### config.mk
export PLATFORM = ihp-sg13g2
export DESIGN_NAME = branch_predict_unit
export DESIGN_NICKNAME = d
export VERILOG_FILES = /design/src/rtl/branch_predict_unit_pkg.sv /design/src/rtl/branch_cond_eval.sv /design/src/rtl/branch_predict_unit.sv
export SDC_FILE = /design/constraint.sdc
export NUM_CORES = 1
export LEC_CHECK = 0
export BUFFER_PORTS_ARGS = -buffer_cell sg13g2_buf_2
export CORE_AREA = 17 17 226 229
export DETAILED_ROUTE_END_ITERATION = 8
export DIE_AREA = 0 0 243 246
export GPL_TIMING_DRIVEN = 0
export HOLD_SLACK_MARGIN = 0.02
export PLACE_DENSITY = 0.73
export RECOVER_POWER = 25
export SETUP_SLACK_MARGIN = 0.02
export SLEW_MARGIN = 20
export SYNTH_ARGS = -nofsm -noshare
export SYNTH_HDL_FRONTEND = slang
export SYNTH_SLANG_ARGS = --single-unit
### constraint.sdc
create_clock -name clk -period 1.5 [get_ports clk]
set_input_delay 0.075 -clock clk [delete_from_list [all_inputs] [get_ports clk]]
set_output_delay 0.075 -clock clk [all_outputs]
set_load 0.02 [all_outputs]
### src/rtl/branch_predict_unit_pkg.sv
// Shared encodings for the branch resolve / predict slice.
// Op codes, BHT counter states and the saturating update rule.
package branch_predict_unit_pkg;

  localparam logic [2:0] BR_BEQ  = 3'd0;
  localparam logic [2:0] BR_BNE  = 3'd1;
  localparam logic [2:0] BR_BGEZ = 3'd2;
  localparam logic [2:0] BR_BGTZ = 3'd3;
  localparam logic [2:0] BR_BLEZ = 3'd4;
  localparam logic [2:0] BR_BLTZ = 3'd5;

  localparam logic [1:0] SNT = 2'b00;
  localparam logic [1:0] WNT = 2'b01;
  localparam logic [1:0] WT  = 2'b10;
  localparam logic [1:0] ST  = 2'b11;
  localparam logic [1:0] BHT_RESET = WNT;

  function automatic logic [1:0] bht_next(
    input logic [1:0] s,
    input logic       taken
  );
    logic [1:0] n;
    n = s;
    if (taken && s != ST)
      n = s + 2'd1;
    else if (!taken && s != SNT)
      n = s - 2'd1;
    return n;
  endfunction

  function automatic logic op_reserved(input logic [2:0] op);
    return op[2] & op[1];
  endfunction

endpackage

### src/rtl/branch_cond_eval.sv
// Combinational branch condition: (op, rs, rt) -> taken.
// Signed compares on rs; reserved ops never take.
module branch_cond_eval
  import branch_predict_unit_pkg::*;
#(
  parameter int DATA_W = 32
) (
  input  logic [2:0]        op_i,
  input  logic [DATA_W-1:0] rs_i,
  input  logic [DATA_W-1:0] rt_i,
  output logic              taken_o
);

  logic rs_neg;
  logic rs_zero;
  logic eq;

  assign rs_neg  = rs_i[DATA_W-1];
  assign rs_zero = (rs_i == '0);
  assign eq      = (rs_i == rt_i);

  always_comb begin
    taken_o = 1'b0;
    case (op_i)
      BR_BEQ:  taken_o = eq;
      BR_BNE:  taken_o = !eq;
      BR_BGEZ: taken_o = !rs_neg;
      BR_BGTZ: taken_o = !rs_neg && !rs_zero;
      BR_BLEZ: taken_o = rs_neg || rs_zero;
      BR_BLTZ: taken_o = rs_neg;
      default: taken_o = 1'b0;
    endcase
  end

endmodule

### src/rtl/branch_predict_unit.sv
// Branch resolve in EX, 2-bit BHT prediction at IF,
// registered mispredict redirect and mispredict statistics.
module branch_predict_unit
  import branch_predict_unit_pkg::*;
#(
  parameter int DATA_W    = 32,
  parameter int PC_W      = 32,
  parameter int BHT_DEPTH = 64,
  parameter int CNT_W     = 16
) (
  input  logic              clk,
  input  logic              rst_n,
  input  logic [PC_W-1:0]   if_pc,
  output logic              if_pred_taken,
  input  logic              ex_valid,
  input  logic              ex_stall,
  input  logic [2:0]        ex_op,
  input  logic [DATA_W-1:0] ex_rs,
  input  logic [DATA_W-1:0] ex_rt,
  input  logic [PC_W-1:0]   ex_pc,
  input  logic [PC_W-1:0]   ex_target,
  input  logic              ex_pred_taken,
  output logic              res_valid,
  output logic              res_taken,
  output logic              mispredict,
  output logic [PC_W-1:0]   redirect_pc,
  output logic [CNT_W-1:0]  mispred_cnt
);

  localparam int IDX_W = $clog2(BHT_DEPTH);

  logic [1:0]       bht_q [BHT_DEPTH];
  logic [IDX_W-1:0] if_idx;
  logic [IDX_W-1:0] ex_idx;
  logic             accept;
  logic             taken;
  logic             bht_we;
  logic [1:0]       bht_d;
  logic             mispred_d;
  logic [PC_W-1:0]  redirect_d;

  logic             res_valid_q;
  logic             res_taken_q;
  logic             mispred_q;
  logic [PC_W-1:0]  redirect_q;
  logic [CNT_W-1:0] cnt_q;

  logic unused_bits;
  assign unused_bits = ^{if_pc[1:0], if_pc[PC_W-1:IDX_W+2]};

  assign if_idx = if_pc[IDX_W+1:2];
  assign ex_idx = ex_pc[IDX_W+1:2];

  branch_cond_eval #(
    .DATA_W (DATA_W)
  ) u_cond (
    .op_i    (ex_op),
    .rs_i    (ex_rs),
    .rt_i    (ex_rt),
    .taken_o (taken)
  );

  // Lookup reads the pre-update entry; no bypass from EX.
  assign if_pred_taken = bht_q[if_idx][1];

  assign accept     = ex_valid & ~ex_stall;
  assign bht_we     = accept & ~op_reserved(ex_op);
  assign bht_d      = bht_next(bht_q[ex_idx], taken);
  assign mispred_d  = accept & (taken != ex_pred_taken);
  assign redirect_d = taken ? ex_target : ex_pc + PC_W'(4);

  always_ff @(posedge clk or negedge rst_n) begin
    if (!rst_n) begin
      for (int i = 0; i < BHT_DEPTH; i++)
        bht_q[i] <= BHT_RESET;
    end else if (bht_we) begin
      bht_q[ex_idx] <= bht_d;
    end
  end

  always_ff @(posedge clk or negedge rst_n) begin
    if (!rst_n) begin
      res_valid_q <= 1'b0;
      res_taken_q <= 1'b0;
      mispred_q   <= 1'b0;
      redirect_q  <= '0;
    end else begin
      res_valid_q <= accept;
      if (accept) begin
        res_taken_q <= taken;
        mispred_q   <= mispred_d;
        redirect_q  <= redirect_d;
      end
    end
  end

  // Counted at resolve so it moves in step with the mispredict flag.
  always_ff @(posedge clk or negedge rst_n) begin
    if (!rst_n)
      cnt_q <= '0;
    else if (mispred_d && cnt_q != '1)
      cnt_q <= cnt_q + CNT_W'(1);
  end

  assign res_valid   = res_valid_q;
  assign res_taken   = res_taken_q;
  assign mispredict  = res_valid_q & mispred_q;
  assign redirect_pc = redirect_q;
  assign mispred_cnt = cnt_q;

endmodule

### After elaboration in Yosys (flattened, before gate mapping)

Index checks and enable logic that the tools add are counted.

* register bits: 179
* bits of input ports: 168
* logic and storage cells: 120

* add/sub/neg operators: 4
* magnitude comparators: 3
* equal/unequal tests: 9
* mux-type cells: 13
* bitwise gates (word level): 9
* reduce and logical (&&, ||, !) cells: 13

Operators by type and width (number)
* bitwise mux 128 bit: 1
* adder 32 x 3 -> 32 bit, second input constant: 1
* equality test 32 bit: 1
* zero test 32 bit: 1
* 2-to-1 mux 32 bit: 1
* binary-select mux 2 bit (select 6 bit): 2
* adder 16 x 1 -> 16 bit, second input constant: 1
* inequality test 16 bit, second input constant: 1
* greater-or-equal comparator 7 bit, second input constant: 2
* 2-to-1 mux 2 bit: 7
* inverter 6 -> 7 bit: 2
* demux 2 bit (select 6 bit): 1
* less-than comparator 7 x 1 -> 1 bit, second input constant: 1
* equality test 3 x 2 -> 1 bit, second input constant: 2
* equality test 3 bit, second input constant: 2
* case mux 1 bit (6 select lines): 1
* bitwise AND 1 bit: 5
* logical AND 1 bit: 5
* zero test 1 bit: 4
* equality test 3 x 1 -> 1 bit, second input constant: 1
* zero test 3 bit: 1
* adder 2 x 1 -> 2 bit, second input constant: 1
* inequality test 2 bit, second input constant: 1
* inverter 1 bit: 2
* 4 further kinds: 4

### Logic depth before layout (Yosys ltp)

Gate-level depths: netlist of the first run.

* depth in word-level cells: 9
* depth in mapped cells: 13
* gate-level depth less buffers: 7

### Cells and area by module

Synthesis of the first run repeated with hierarchy kept, for this count alone.

* cells, all modules: 1533
* area, all modules: 23378.3 um^2

Modules (own cells, without submodules)
* branch_predict_unit: times used 1, cells each 1465, area each 22516.4 um^2
* branch_cond_eval: times used 1, cells each 68, area each 861.8 um^2

### Worst setup path after synthesis of the first run

OpenSTA, ideal clock, no wires.

* kind: register to register
* from: register cnt_q[0] (netlist: mispred_cnt[0])
* to: register cnt_q[6] (netlist: mispred_cnt[6])
* data arrival time: 1.436 ns
* data required time: 1.373 ns
* setup slack: -0.063 ns
* cell stages (with the launch flop): 12
* path buffers: 4
* period minus slack after synthesis: 1.563 ns
* path through: dfrbpq_1 > buf_8 > and4_1 > buf_2 > nand4_1 > nor3_2 > nand4_1 > buf_4 > buf_16 > nand3_1 > mux2_1 > xnor2_1

* word-level cells in the longest chain between the ends: 2

Ends and longest elaborated chain
* from (decl): line branch_predict_unit.sv:46 `logic [CNT_W-1:0] cnt_q;`
* from (signal assigned): line branch_predict_unit.sv:102 `cnt_q <= cnt_q + CNT_W'(1);`
* branches (longest 2 deep; another with adder 16 x 1 -> 16 bit)

Parallel ways; which one is timed is not known.
A chain may end at the register's enable or synchronous reset.

### Worst setup path after layout of the first run

* from: input port ex_pc[3]
* to: register bht_q[48] (netlist bit)

* word-level cells in the longest chain between the ends: 9

Ends and longest elaborated chain
* from (decl): line branch_predict_unit.sv:20 `input logic [PC_W-1:0] ex_pc,`
* inverter 6 -> 7 bit (implied by the code) (*): line branch_predict_unit.sv:68, branch_predict_unit.sv:77
* branches (longest 7 deep; another with subtractor 2 x 1 -> 2 bit)
* bitwise mux 128 bit (*): line branch_predict_unit.sv:77 `bht_q[ex_idx] <= bht_d;`
* to (signal, indexed assignment): line branch_predict_unit.sv:77
* to (decl): line branch_predict_unit.sv:32 `logic [1:0] bht_q [BHT_DEPTH];`

Mark *: on every way between the ends. The select of a mux whose other input is x is not followed.

==> results.yml, run 1 <==
outcome:
  status: "finished with violations"
  violations: "fanout limit, setup timing"
detailed_routing:
  ant_nets: 0
  initialDrtViolationCount: 1034
  avgViaCountPerCell: 7.29
  drc: 0
  finalWirelength_mm: 65.7
  via_count: 12300
  drtPass1Iterations: 5
  wl_per_cell_um: 38.9
clock_tree:
  clock_sinks: 179
  cts_buffer_depth: 3
  htreeDepth: 5
  clk_latency_ns: 0.37
  cts_tree: "built"
  cts_root_buffer: "buf_8"
  cts.clk_slew.worst_paths_ns: 0.03
  numCtsBuffers: 49
synth:
  syn_nets: 1397
  netlist_area_um2: 21400
  synthCells: 1229
  synth.avg_cell_area_um2: 17.5
  synth.distinct_cells: 36
  synth-warning-count: 1
  ys_ff_latch: 179
  ys.flop_type: "dfrbpq_1"
  ys_seq_area_share_pct: 40.9
worst_setup_path:
  cp_top_family: "buffers and inverters"
  cpMostUsedCell: "buf_16"
  slowest_delay_ns: 0.17
  critPathBufInv: 10
  path_cells: "buf_16 > buf_4 > buf_2 > buf_4 > mux4_1 > mux2_1 > a221oi_1 > nand2_1 > buf_2 > nand2_2 > buf_2 > a21oi_2 > buf_8 > buf_16 > buf_16 > buf_16 > o21ai_1"
  worstPathArrival_ns: 1.99
  cp_max_fo: 8
  end_kind: "flop"
  worstSetupStartpoint: "ex_pc[3]"
  slowest_stage: "buf_4"
  timing.rr.start: "bht_q[105]"
  startpoint_type: "input port"
  criticalPathCategory: "in2reg"
  worstPathRequired_ns: 1.73
power_and_ir_drop:
  p_clk_share_pct: 32.1
  peakVddDrop_mv: 9.89
  cellLeakagePower_uw: 1.21
  p_sw_uw: 3160
  p_int_uw: 11900
  p_seq_share_pct: 49.1
  netSwitchingFraction_pct: 21.0
  power.density_nw_per_um2: 525
  combPwrFrac_pct: 18.7
global_route:
  grt_pass1_wl_mm: 93.3
  grt_max_degree: 17
  antenna_found_initial: 0
  grt_pass1_vias: 11700
  grt_usage_pct: 13.8
  gr-total-overflow: 0
finish:
  multi_input_area_um2: 10900
  nNetsFinal: 1847
  area_growth_pct: 33.6
  final_util_pct: 66.1
  fillCellCount: 1918
  antennaDiodeCount: 0
  seq_area_um2: 8810
  layout-drive-gt1-share_pct: 26.0
  final_area_um2: 28600
timing:
  max_freq_ghz: 0.567
  setup_ws_ns: -0.262
  finalCritPeriodShare_pct: 117
  hold_viol_final: 0
  setup-violations-final: 129
  fin_skew_ns: 0.00574
  report.final.slew_viol_count: 0
  tns_ns: -27.53
  drv_fanout: 1
  grt_setup_unrepaired: "true"
  tightest_slew_ns: 0.573
  min_period_ns: 1.76
  slew_headroom_pct: 77.2
floorplanning:
  dieHeight_um: 246
  rows: 55
  start_util_pct: 49.5
  n_tap_cell: 0
  core_area_um2: 43300
  die_width_um: 243
  dieArea_um2: 59800
  pin_count: 220
placed_design:
  io_buffers: 183
  place_congestion: 0.510
  place_area_um2: 24100
  hpwl_mm: 47.2
  place_ws_ns: -1.89
hold_path:
  hp-start: "ex_pc[26]"
  hp-class: "in2reg"
flow_run:
  cap_violations: 0
-- cells in the final DEF, fill, tap and decap left out, types with 5 or more instances in the layout --
cell           instances
buf_1                146
and2_1                14
nor2_1                79
nand2_1               79
or2_1                  7
mux4_1                51
nand3_1               25
buf_2                220
inv_1                 27
a22oi_1                5
nor2b_1                6
and4_1                 9
nor3_1                12
dlygate4sd3_1         35
dfrbpq_1             157
o21ai_1              374
xnor2_1               62
mux2_1                80
nand4_1               25
nor4_1                 7
dfrbpq_2              22
buf_16                60
buf_8                 86
nand2b_1              22
buf_4                 30
nor4_2                 7
xor2_1                13
-- layer usage --
metal	vias up	wire length (µm)	global-route usage, %
Metal1	5533	-	-
Metal4	42	6880	1.81
Metal5	-	366	0.0584
Metal2	5892	30000	33.0
Metal3	846	28500	21.4
-- tightest hold or removal path, stage by stage --
cell and delay, ns:
buf_2 0.06, xor2_1 0.09, and2_1 0.10, o21ai_1 0.06
-- registers in the layout, indices dropped and copies added, names as in the netlist --
signal and cells:
res_valid 1, mispred_cnt 16, mispred_q 1, res_taken 1, redirect_pc 32, bht_q 128
-- power groups by stage --
stage	clock [µW]	sequential (µW)	combinational, µW
detailed placement	0	7430	2150
global route	5020	7420	2940
global placement	0	7450	2000
finish	4830	7390	2820
floorplan	0	7500	1200
CTS	4800	7370	2620
-- layout make-up --
type	instances	share of cell area, %
Buffer	124	7.42
Clock inverter	13	0.247
Multi-Input combinational cell	906	37.9
Timing Repair Buffer	404	18.1
Sequential cell	179	30.8
Inverter	15	0.291
Clock buffer	49	5.25
-- stage by stage --
step,total power (µW),hold slack [ns],instances
global placement,9450,0.272,1412
finish,15000,0.0468,1690
floorplan,8700,0.172,1229
global route,15400,0.0359,1690
detailed placement,9580,0.277,1542
CTS,14800,0.0205,1675
-- cell families (layout without fill, tap and decap cells) --
logic type | after synthesis | count (layout) | synth area share, %
AOI/OAI and AO/OA | 390 | 390 | 16.7
and+or+nand+nor | 310 | 310 | 12.7
DFF | 179 | 179 | 40.9
buffers and inverters | 144 | 605 | 8.78
muxes | 131 | 131 | 15.8
xor gates and xnor gates | 75 | 75 | 5.08
-- Yosys cell counts, types with 4 or more instances --
cell type  instances  area, µm²
a22oi_1            5       54.2
or2_1              7       63.5
buf_2             20        181
nor4_1            11        120
nor3_1            14        127
nor2b_1            6       54.4
mux4_1            51       1940
and4_1            10        145
buf_16             4        181
buf_4             21        305
nand3_1           25        227
dfrbpq_1         179       8770
xnor2_1           62        900
nand2_1           81        588
nand2b_1          22        200
o21ai_1          374       3390
and2_1            15        136
xor2_1            13        189
buf_1             52        377
nor2_1            80        581
inv_1             14       76.2
mux2_1            80       1450
buf_8             32        755
nand4_1           25        272
-- timing repair --
item	CTS	global route
hold buffers	35	0
endpoints found under the setup margin	169	166
setup buffers	41	18
resized for setup	224	54
hold endpoints to repair	34	0
pin swaps	112	59
-- final timing paths --
kind | to | slack (ns) | cells past startpoint
max | bht_q[48] | -0.26 | 17
min | redirect_pc[26] | 0.05 | 4
max reg2reg | bht_q[48] | -0.26 | 13
min reg2reg | redirect_pc[23] | 0.28 | 2
max in group asynchronous | mispred_cnt[11] | 0.49 | 6
min in group asynchronous | bht_q[40] | 0.27 | 3
No activity file was read; power rests on OpenSTA's default activity.
==> run 2, diff against run 1 <==
Settings changed: PLACE_DENSITY 0.73 to 0.7.
Clock period 1.5 ns to 2.2 ns, I/O delays scaled along.
==> run 2 against run 1 <==
The flow finishes with violations (fanout limit). Cell area shrank 8.3%. Worst setup slack improved by 0.36 ns. Power decreased by 34%. Sequential share of layout area is 2.6 points higher. Register-to-register slack better by 0.43 ns. Non-clock buffer count is 52 lower. Worst hold slack worse by 0.0068 ns. Clock power decreased by 32%. Clock skew increased by 0.022 ns. Critical path type unchanged. Critical endpoint is now bht_q[32]. Highest routed layer unchanged.
==> results.yml, run 2 (synthesis results as in run 1) <==
timing:
  setup-violations-final: 0
  hold_viol_final: 0
  max_freq_ghz: 0.475
  min_period_ns: 2.11
  drv_fanout: 1
  fin_skew_ns: 0.0281
  grt_setup_unrepaired: "false"
  setup_ws_ns: 0.0937
  finalCritPeriodShare_pct: 95.7
  report.final.slew_viol_count: 0
  tns_ns: 0
  tightest_slew_ns: 0.602
  slew_headroom_pct: 76.0
  whs_ns: 0.0401
detailed_routing:
  wl_metal3_mm: 27.5
  ant_nets: 0
  drtPass1Iterations: 5
  finalWirelength_mm: 61.6
  via_count: 11700
  initialDrtViolationCount: 1022
  route.metal4.wl_mm: 5.04
  wl_metal2_mm: 28.7
  drc: 0
  wl_per_cell_um: 37.6
  routed.top_layer: "Metal5"
  avgViaCountPerCell: 7.13
clock_tree:
  cts.clk_slew.worst_paths_ns: 0.03
  clk_latency_ns: 0.39
  cts_buffer_depth: 3
  cts_tree: "built"
  numCtsBuffers: 49
  cts_root_buffer: "buf_8"
  htreeDepth: 5
  clock_sinks: 179
  cts_setup_buffers: 0
finish:
  nNetsFinal: 1795
  final_common_cell: "o21ai_1"
  regMostFlops: "bht_q"
  area_growth_pct: 22.5
  final_cell_mix: "o21ai_1 (374), buf_2 (214), dfrbpq_1 (179)"
  seq_area_um2: 8770
  largest_register_ffs: 128
  fillCellCount: 2206
  final_cell_count_no_fill: 1638
  multi_input_area_um2: 10800
  layout-drive-gt1-share_pct: 20.8
  final_util_pct: 60.7
  antennaDiodeCount: 0
worst_setup_path:
  worstPathArrival_ns: 2.36
  startpoint_type: "input port"
  criticalPathCategory: "in2reg"
  reg2reg_setup_slack_ns: 0.17
  worstRegToRegCells: 12
  end_kind: "flop"
  cp_max_fo: 8
  worstPathRequired_ns: 2.45
  r2r_end: "bht_q[65]"
  timing.rr.start: "bht_q[73]"
placed_design:
  hpwl_mm: 47.3
  io_buffers: 183
  place_ws_ns: -1.25
  dp_cells: 1542
  place_congestion: 0.488
power_and_ir_drop:
  netSwitchingFraction_pct: 20.9
  power.density_nw_per_um2: 376
  p_clk_share_pct: 33.4
  cellLeakagePower_uw: 1.26
  peakVddDrop_mv: 10.4
  p_sw_uw: 2070
  p_int_uw: 7810
  p_seq_share_pct: 50.9
  combPwrFrac_pct: 15.6
outcome:
  violations: "fanout limit"
  status: "finished with violations"
global_route:
  grt_pass1_wl_mm: 89.8
  grt_pass1_vias: 11600
  antenna_found_initial: 0
  grt_usage_pct: 13.3
  grt_max_degree: 17
  gr-total-overflow: 0
hold_path:
  hold_depth: 3
  min_to: "redirect_pc[18]"
  hp-start: "ex_target[18]"
  hp-class: "in2reg"
floorplanning:
  dieHeight_um: 246
  dieArea_um2: 59800
  core_area_um2: 43300
  rows: 55
  pin_count: 220
  start_util_pct: 49.5
  n_tap_cell: 0
  die_width_um: 243
flow_run:
  cap_violations: 0
run 2: cell count changes in the layout (fill, tap and decap cells not counted), sizes merged:
cell	previous run	this run
buf	542	491
dlygate4sd3	35	34
run 2: how the worst max path moves through the flow:
stage	startpoint	to	slack (ns)	depth (start not counted)
after floorplan	mispred_cnt[0]	mispred_cnt[6]	0.64	11
after global placement	rst_n	mispred_cnt[4]	-0.43	1
after detailed placement	ex_pc[3]	bht_q[55]	-1.25	16
after CTS	ex_pc[3]	bht_q[32]	0.03	16
after global routing	bht_q[73]	bht_q[65]	0.04	12
final	ex_pc[2]	bht_q[32]	0.09	16
run 2: per-layer routing:
layer	global-route usage [%]	vias to the layer above
Metal3	21.4	643
Metal2	31.3	5589
Metal1	-	5417
Metal5	0	-
Metal4	1.34	36
run 2: through the flow:
stage               power (µW)  instance area [µm²]
finish                    9880                26300
global route             10100                26300
CTS                       9820                26200
detailed placement        6530                24000
global placement          6450                23100
floorplan                 5920                21400
run 2: worst max-delay path, cell delays in order:
cell     delay, ns
buf_16        0.06
buf_8         0.08
buf_4         0.17
buf_4         0.17
buf_2         0.21
mux4_1        0.32
o21ai_1       0.12
o21ai_1       0.09
a22oi_1       0.09
buf_4         0.15
buf_8         0.09
buf_4         0.17
buf_8         0.11
buf_1         0.21
o21ai_1       0.10
o21ai_1       0.11
run 2: area by class of cell:
| type | count | share of cell area, % |
|---|---|---|
| Multi-Input combinational cell | 906 | 41.1 |
| Timing Repair Buffer | 347 | 12.4 |
| Sequential cell | 179 | 33.4 |
| Clock buffer | 49 | 5.73 |
| Clock inverter | 13 | 0.269 |
| Inverter | 15 | 0.318 |
| Buffer | 129 | 6.84 |
run 2: what timing repair did:
action                                 CTS  global route
endpoints found under the hold margin   30             3
hold buffers                            32             2
setup endpoints to repair              128            99
gates resized for setup                 20            12
run 2: power by group through the flow:
| stage | Sequential (µW) | Clock, µW | Combinational (µW) |
|---|---|---|---|
| after floorplan | 5110 | 0 | 818 |
| after global placement | 5070 | 0 | 1370 |
| after detailed placement | 5060 | 0 | 1470 |
| after CTS | 5020 | 3280 | 1520 |
| after global routing | 5050 | 3450 | 1640 |
| final | 5030 | 3300 | 1550 |
==> run 3, diff against run 2 <==
Settings changed: REMOVE_ABC_BUFFERS from default to 1.
==> run 3 against run 2 <==
The run still ends with fanout limit unresolved. Highest routed layer unchanged. Routed wire length decreased by 8.8%. Largest power group unchanged. Non-clock buffer count decreased by 56. Flip-flop and latch count unchanged.
==> results.yml, run 3 (synthesis results as in run 1) <==
outcome:
  status: "finished with violations"
  violations: "fanout limit"
worst_setup_path:
  cpMostUsedCell: "buf_1"
  path_cells: "mux4_1 > mux2_1 > a221oi_1 > o21ai_1 > a22oi_1 > buf_1 > buf_1 > buf_1 > buf_1 > o21ai_1 > o21ai_1"
  cp_max_fo: 8
  reg2reg_setup_slack_ns: 0.08
  cp_top_family: "buffers and inverters"
  worstPathArrival_ns: 2.36
  slowest_delay_ns: 0.25
  worstPathRequired_ns: 2.44
  r2r_end: "bht_q[100]"
  slowest_stage: "a221oi_1"
  critPathBufInv: 4
  end_kind: "flop"
  worstRegToRegCells: 11
  criticalPathCategory: "reg2reg"
  startpoint_type: "flop"
  timing.rr.start: "bht_q[72]"
finish:
  multi_input_area_um2: 10800
  layout-drive-gt1-share_pct: 18.5
  area_growth_pct: 17.4
  seq_area_um2: 8770
  final_cell_mix: "o21ai_1 (374), buf_2 (206), dfrbpq_1 (179)"
  final_cell_count_no_fill: 1582
  nNetsFinal: 1739
  fillCellCount: 2276
  antennaDiodeCount: 0
  final_common_cell: "o21ai_1"
  largest_register_ffs: 128
  regMostFlops: "bht_q"
detailed_routing:
  finalWirelength_mm: 56.1
  wl_per_cell_um: 35.5
  via_count: 11200
  drc: 0
  drtPass1Iterations: 5
  wl_metal2_mm: 26.9
  route.metal4.wl_mm: 3.66
  initialDrtViolationCount: 812
  avgViaCountPerCell: 7.05
  ant_nets: 0
  wl_metal3_mm: 25.3
hold_path:
  min_to: "redirect_pc[6]"
  hp-class: "in2reg"
  hp-start: "ex_target[6]"
  hold_depth: 3
clock_tree:
  numCtsBuffers: 49
  clk_latency_ns: 0.37
  cts.clk_slew.worst_paths_ns: 0.03
  cts_tree: "built"
  cts_root_buffer: "buf_8"
  clock_sinks: 179
  cts_buffer_depth: 3
  htreeDepth: 5
global_route:
  grt_pass1_vias: 11100
  use_metal3_pct: 19.3
  use_metal4_pct: 0.657
  gr-total-overflow: 0
  grtUsagemetal2_pct: 28.6
  grt_pass1_wl_mm: 83.1
  grt_max_degree: 17
  grt_usage_pct: 11.9
  antenna_found_initial: 0
  grt-busiest-layer: "Metal2"
floorplanning:
  n_tap_cell: 0
  pin_count: 220
  rows: 55
  die_width_um: 243
  core_area_um2: 43300
  start_util_pct: 49.5
  dieHeight_um: 246
  dieArea_um2: 59800
placed_design:
  place_ws_ns: -1.26
  place_congestion: 0.466
  dp_cells: 1490
  hpwl_mm: 42.2
  io_buffers: 193
power_and_ir_drop:
  cellLeakagePower_uw: 1.31
  power.density_nw_per_um2: 385
  peakVddDrop_mv: 6.50
timing:
  slew_headroom_pct: 78.5
  setup-violations-final: 0
  grt_setup_unrepaired: "false"
  fin_skew_ns: 0.00676
  min_period_ns: 2.12
  drv_fanout: 1
  max_freq_ghz: 0.471
  tightest_slew_ns: 0.539
  finalCritPeriodShare_pct: 96.4
  setup_ws_ns: 0.0785
  hold_viol_final: 0
  tns_ns: 0
  report.final.slew_viol_count: 0
flow_run:
  cap_violations: 0
-- run 3: timing repair --
action,in CTS,in global routing
resized for setup,53,15
gates cloned,0,0
hold endpoints to repair,30,0
hold buffers,33,0
endpoints found under the setup margin,128,73
setup buffers,2,0
pin swaps,3,3
-- run 3: final cells by class --
type                    count  share of cell area [%]
clock inverters            13                   0.281
clock buffers              49                    5.98
multi-input cells         906                    42.9
flip-flops and latches    179                    34.8
repair buffers            420                    15.6
inverters                  15                   0.332
-- run 3: worst max path at each step --
stage | start | endpoint | cells past startpoint
6_report | bht_q[72] | bht_q[100] | 11
5_1_grt | bht_q[72] | bht_q[68] | 12
4_1_cts | bht_q[73] | bht_q[9] | 13
3_5_place_dp | ex_pc[2] | bht_q[47] | 17
3_3_place_gp | ex_pc[2] | bht_q[61] | 8
2_1_floorplan | ex_pc[7] | bht_q[0] | 7
-- run 3: worst register-to-register path: cells and delay by family (launching register included) --
family / cells / stage delay (ns)
buf+inv: 4 / 0.77
compound gates: 5 / 0.69
mux: 2 / 0.36
flops: 1 / 0.18
-- run 3: routing by layer --
metal / vias up / part of all wire (%)
Metal1: 5306 / -
Metal2: 5304 / 48
Metal3: 517 / 45
Metal4: 30 / 6.5
Metal5: - / 0.47
-- run 3: metrics by stage --
stage               hold slack, ns  cell area, µm²  utilization, %  power, µW
finish                      0.0438           25200            58.1       9690
CTS                         0.0248           25100            58.0       9640
global placement             0.273           21400            49.4       6270
detailed placement           0.277           22800            52.7       6340
global route                0.0214           25200            58.1       9950
floorplan                    0.207           19600               -       5720
-- run 3: where the power goes --
part,internal (µW),total (µW),switching [µW]
combinational,644,1390,746
clock,2180,3270,1090
sequential,4870,5040,165
